### config.mk
export PLATFORM = ihp-sg13g2
export DESIGN_NAME = dm1_2x8_reg
export DESIGN_NICKNAME = d
export VERILOG_FILES = /design/src/rtl/dm1_2x8_reg.sv
export SDC_FILE = /design/constraint.sdc
export NUM_CORES = 1
export LEC_CHECK = 0
export CAP_MARGIN = 0
export CORE_AREA = 20 20 83 86
export DETAILED_ROUTE_END_ITERATION = 12
export DIE_AREA = 0 0 103 106
export DONT_BUFFER_PORTS = 1
export HOLD_SLACK_MARGIN = 0.02
export SYNTH_ARGS = -nofsm -noshare
export SYNTH_HDL_FRONTEND = slang
export SYNTH_SLANG_ARGS = --single-unit
export TNS_END_PERCENT = 50
### constraint.sdc
create_clock -name clk -period 1.05 [get_ports clk]
set_clock_uncertainty 0.1 [all_clocks]
set_input_delay 0.21 -clock clk [delete_from_list [all_inputs] [get_ports clk]]
set_output_delay 0.21 -clock clk [all_outputs]
set_load 0.1 [all_outputs]
### src/rtl/dm1_2x8_reg.sv
// Registered 1:2 byte demultiplexer: one valid/ready input stream is steered by sel into two
// one-entry output lanes. Optional per-lane accept counters are built when DM_CNT_EN is defined.
module dm1_2x8_reg #(
  parameter int W     = 8,
  parameter int CNT_W = 8
) (
  input  logic             clk,
  input  logic             rst_n,
  input  logic             clr,
  input  logic             in_valid,
  output logic             in_ready,
  input  logic [W-1:0]     in_data,
  input  logic             sel,
  output logic             out0_valid,
  input  logic             out0_ready,
  output logic [W-1:0]     out0_data,
  output logic             out1_valid,
  input  logic             out1_ready,
  output logic [W-1:0]     out1_data,
  output logic [CNT_W-1:0] cnt0,
  output logic [CNT_W-1:0] cnt1
);

  typedef enum logic {
    EMPTY = 1'b0,
    FULL  = 1'b1
  } lane_state_e;

  lane_state_e state0_q, state0_d;
  lane_state_e state1_q, state1_d;
  logic [W-1:0] data0_q, data0_d;
  logic [W-1:0] data1_q, data1_d;

  logic take0, take1;
  logic tgt_free;
  logic acc, acc0, acc1;

  // A new accept wins over a take (pass-through keeps the lane FULL); clr wins over both.
  function automatic lane_state_e lane_next(lane_state_e cur, logic take, logic accept,
                                            logic flush);
    lane_state_e nxt;
    nxt = cur;
    if (flush)       nxt = EMPTY;
    else if (accept) nxt = FULL;
    else if (take)   nxt = EMPTY;
    return nxt;
  endfunction

  // NOTE: every output of this block gets a value on every path, so no latch is inferred.
  always_comb begin
    take0    = (state0_q == FULL) & out0_ready;
    take1    = (state1_q == FULL) & out1_ready;
    tgt_free = sel ? ((state1_q == EMPTY) | take1) : ((state0_q == EMPTY) | take0);
    in_ready = !clr & tgt_free;
    acc      = in_valid & in_ready;
    acc0     = acc & !sel;
    acc1     = acc & sel;

    state0_d = lane_next(state0_q, take0, acc0, clr);
    state1_d = lane_next(state1_q, take1, acc1, clr);
    data0_d  = acc0 ? in_data : data0_q;
    data1_d  = acc1 ? in_data : data1_q;
  end

  // NOTE: state flops use non-blocking assignments so all lanes update from the same pre-edge values.
  always_ff @(posedge clk or negedge rst_n) begin
    if (!rst_n) begin
      state0_q <= EMPTY;
      state1_q <= EMPTY;
      data0_q  <= '0;
      data1_q  <= '0;
    end else begin
      state0_q <= state0_d;
      state1_q <= state1_d;
      data0_q  <= data0_d;
      data1_q  <= data1_d;
    end
  end

  assign out0_valid = (state0_q == FULL);
  assign out1_valid = (state1_q == FULL);
  assign out0_data  = data0_q;
  assign out1_data  = data1_q;

`ifdef DM_CNT_EN
  logic [CNT_W-1:0] cnt0_q, cnt0_d;
  logic [CNT_W-1:0] cnt1_q, cnt1_d;

  // Counters are deliberately untouched by clr; they wrap naturally at 2^CNT_W.
  always_comb begin
    cnt0_d = acc0 ? cnt0_q + CNT_W'(1) : cnt0_q;
    cnt1_d = acc1 ? cnt1_q + CNT_W'(1) : cnt1_q;
  end

  always_ff @(posedge clk or negedge rst_n) begin
    if (!rst_n) begin
      cnt0_q <= '0;
      cnt1_q <= '0;
    end else begin
      cnt0_q <= cnt0_d;
      cnt1_q <= cnt1_d;
    end
  end

  assign cnt0 = cnt0_q;
  assign cnt1 = cnt1_q;
`else
  assign cnt0 = '0;
  assign cnt1 = '0;
`endif

endmodule
Yosys cells after proc, flatten, opt, wreduce, memory -nomap -nowiden:

Index checks and enable logic that the tools add are counted.

* muxes and demuxes: 7
* bitwise logic cells: 10
* reduce and logical (&&, ||, !) cells: 4

Operator list (count)
* $mux 1: 7
* $and 1x1->1: 6
* $reduce_bool 3->1: 2
* $logic_not 1->1: 2
* $not 1->1: 2
* $or 1x1->1: 2

* output and inout bits: 35
* word-level logic and storage cells: 25
* bits in registers: 18
* input bits: 15

Logic depth before layout (Yosys ltp):

* depth after elaboration: 8
* depth in mapped cells: 4
* mapped depth without buffers: 3

Least setup slack after synthesis:

No wires, ideal clock.

* path kind: register to output
* start point: register state1_q, in the netlist out1_valid
* end point: output in_ready
* data arrival time: 1.453 ns
* path buffers: 0
* path slack: -0.713 ns
* stages on the path, launching flop included: 4
* path through: dfrbpq_1 -> nand2b_2 -> nor2_1 -> nor3_1

* word-level cells in the longest chain between the ends: 4
* elaborated cells on any way between the ends: 5

Ends and longest elaborated chain
* start: declaration: line 30 `lane_state_e state1_q, state1_d;`
* start signal: assignment: line 74 `state1_q <= state1_d;`
* $and 1x1->1 or $not 1->1 (tied branches): line 52, 53
* $or 1x1->1 (*): line 53 `tgt_free = sel ? ((state1_q == EMPTY) | take1) : ((state0_q == EMPTY) | take0);`
* $mux 1 (*): line 53
* $and 1x1->1 (*): line 54 `in_ready = !clr & tgt_free;`
* end: declaration: line 11 `output logic in_ready,`

Every way passes the cells marked *; elsewhere a longest branch is shown, timed or not.

Final worst setup path:

Same ends and word-level chain as after synthesis.

==> metrics.cfg <==
[logic_synthesis]
ys_seq_elements=18
yosysWarnings=1
yosysUniqueCellTypes=12
synth.avg_cell_area_um2=22.3
synth_area_leaders=dfrbpq_1, mux2_1, buf_1, buf_8, and4_1
syn_inst=66
netlist_area_um2=1470
ys_seq_area_share_pct=60.0
synth_top_cell_area_share_pct=60.0
synth_area_leader_cell=dfrbpq_1

[finish]
fin_cells=95
utilization_pct=46.0
final_common_cell=buf_2
mostFrequentLayoutCells=buf_2, mux2_1, tielo, dfrbpq_1
stdcell_area_um2=1740
syn_to_final_growth_pct=18.1
diodes=0
drive_above_1_share_pct=34.7
layout.nets=110

[critical_path]
crit_type=register to output port
crit_chain=nand2b_2, nor2_2, nor3_2, buf_8
crit_path_start=out1_valid
slowest_delay_ns=0.20
crit_slowest_cell=dfrbpq_2
required_ns=0.74
worstPathArrival_ns=0.70
crit_fanout=3
worst_setup_path_end_kind=output port
worstSetupStartpointType=register
r2r_start=out1_valid

[die]
initial_core_util_pct=38.9
core_um2=3770
pin_count=50
std_cell_rows=16
die_h_um=106
die_area_um2=10900
die_x_um=103
tap_cells=0

[global_route]
grt_pass1_wl_um=4240
grt_max_degree=19
antenna_found_initial=0
grt-ovfl-total=0
grtUsageTotal_pct=3.93
grt_pass1_vias=531

[sta]
maxSlewHeadroom_pct=91.2
rsz0062_at_grt=true
slew_violations=0
fin_crit_ns=1.01
fmax_mhz=991
hold_viol=0
drv_fanout=0
finalCritPeriodShare_pct=96.1
setup_viol_count_final=0
worstMarginPinSlew_ns=0.220
tns_ns=0

[clocking]
cts_buffer_depth=2
post_cts_resized=0
root_buffer=buf_2
cts_sinks=18
ctsHoldBuffers=0
numCtsBuffers=5
cts_tree=built
htree_levels=2
worstSkewPairLatency_ns=0.18
clk_pin_slew_worst_paths_ns=0.05

[placed_design]
place_area_um2=1670
placedCellCount=86
port_buffers=0
dp_hpwl_um=2500
place.gp.congestion=0.557

[power]
worst_ir_drop_vdd_uv=4740
leakagePower_nw=136
p_per_area_nw_per_um2=1220

[route]
wl_per_cell_um=31.2
drcViolationCount=0
dr.first_iter.drc_count=4
wl_um=2970
ant_nets=0
first_pass_iters=3
vias_per_cell=4.82
vias=458

[job]
max-cap-violations=0

[run_status]
run_status=finished, final reports clean

[min_path]
hold_class=input pin to async pin

power by group:
part | switching, mW | internal [mW]
Combinational | 0.620 | 0.146
Sequential | 0.0394 | 1.08
Clock | 0.138 | 0.100
worst paths after layout:
path	endpoint	slack, ns	cells past startpoint
min	out0_data[6]	0.03	0
min in group clk	out0_data[5]	0.06	1
max in group asynchronous	out0_data[0]	0.80	0
min reg2reg	out0_data[6]	0.22	1
max	in_ready	0.04	4
max reg2reg	out1_data[2]	0.12	4
repair_timing:
item,in CTS,in global routing
endpoints found under the setup margin,0,1
setup buffers,0,2
endpoints found under the hold margin,0,18
per-stage QoR:
stage / total power [mW] / setup slack (ns) / hold WS [ns]
2_1_floorplan: 1.78 / -0.167 / 0.207
3_3_place_gp: 1.89 / 0.0724 / 0.207
3_5_place_dp: 1.90 / 0.0436 / 0.210
4_1_cts: 2.14 / 0.0163 / 0.0252
5_1_grt: 2.19 / -0.0129 / 0.00289
6_report: 2.12 / 0.0410 / 0.0256
registers in the layout, indices dropped and copies added (netlist names):
signal,cells
out0_valid,1
out0_data,8
out1_data,8
out1_valid,1
synthesized netlist by cell type (all sizes together):
cell    number
buf         18
dfrbpq      18
mux2        16
nor2         4
and4         2
inv          2
nand2b       2
or2          2
nor3         1
tielo        1
cell families after synthesis:
| family | after synthesis | synth area share (%) |
|---|---|---|
| buf+inv | 20 | 11.9 |
| other cells | 1 | 0.494 |
| simple gates | 11 | 7.90 |
| flops | 18 | 60.0 |
| mux | 16 | 19.8 |
routing by layer:
metal   vias to the layer above  GRT usage [%]  share of wire (%)  wire [µm]
Metal1                      258              -                  -          -
Metal2                      200           8.46                 47       1400
Metal3                        0           7.37                 53       1570
Metal4                        0              0                  0          0
Metal5                        -              0                  0          0
critical path, delay by kind of cell (launching register included):
kind,cells,cell delay [ns]
and+or+nand+nor,3,0.19
buffers and inverters,1,0.13
DFF,1,0.20
final cells by class:
cell class                 instances  area (µm²)
clock inverter                     2        10.9
inverter                           2        10.9
multi-input combinational         27         417
fill                             223        2040
tie                               16         116
timing repair buffer              25         250
sequential                        18         885
clock buffer                       5        45.4
(Power assumes the default switching activity.)
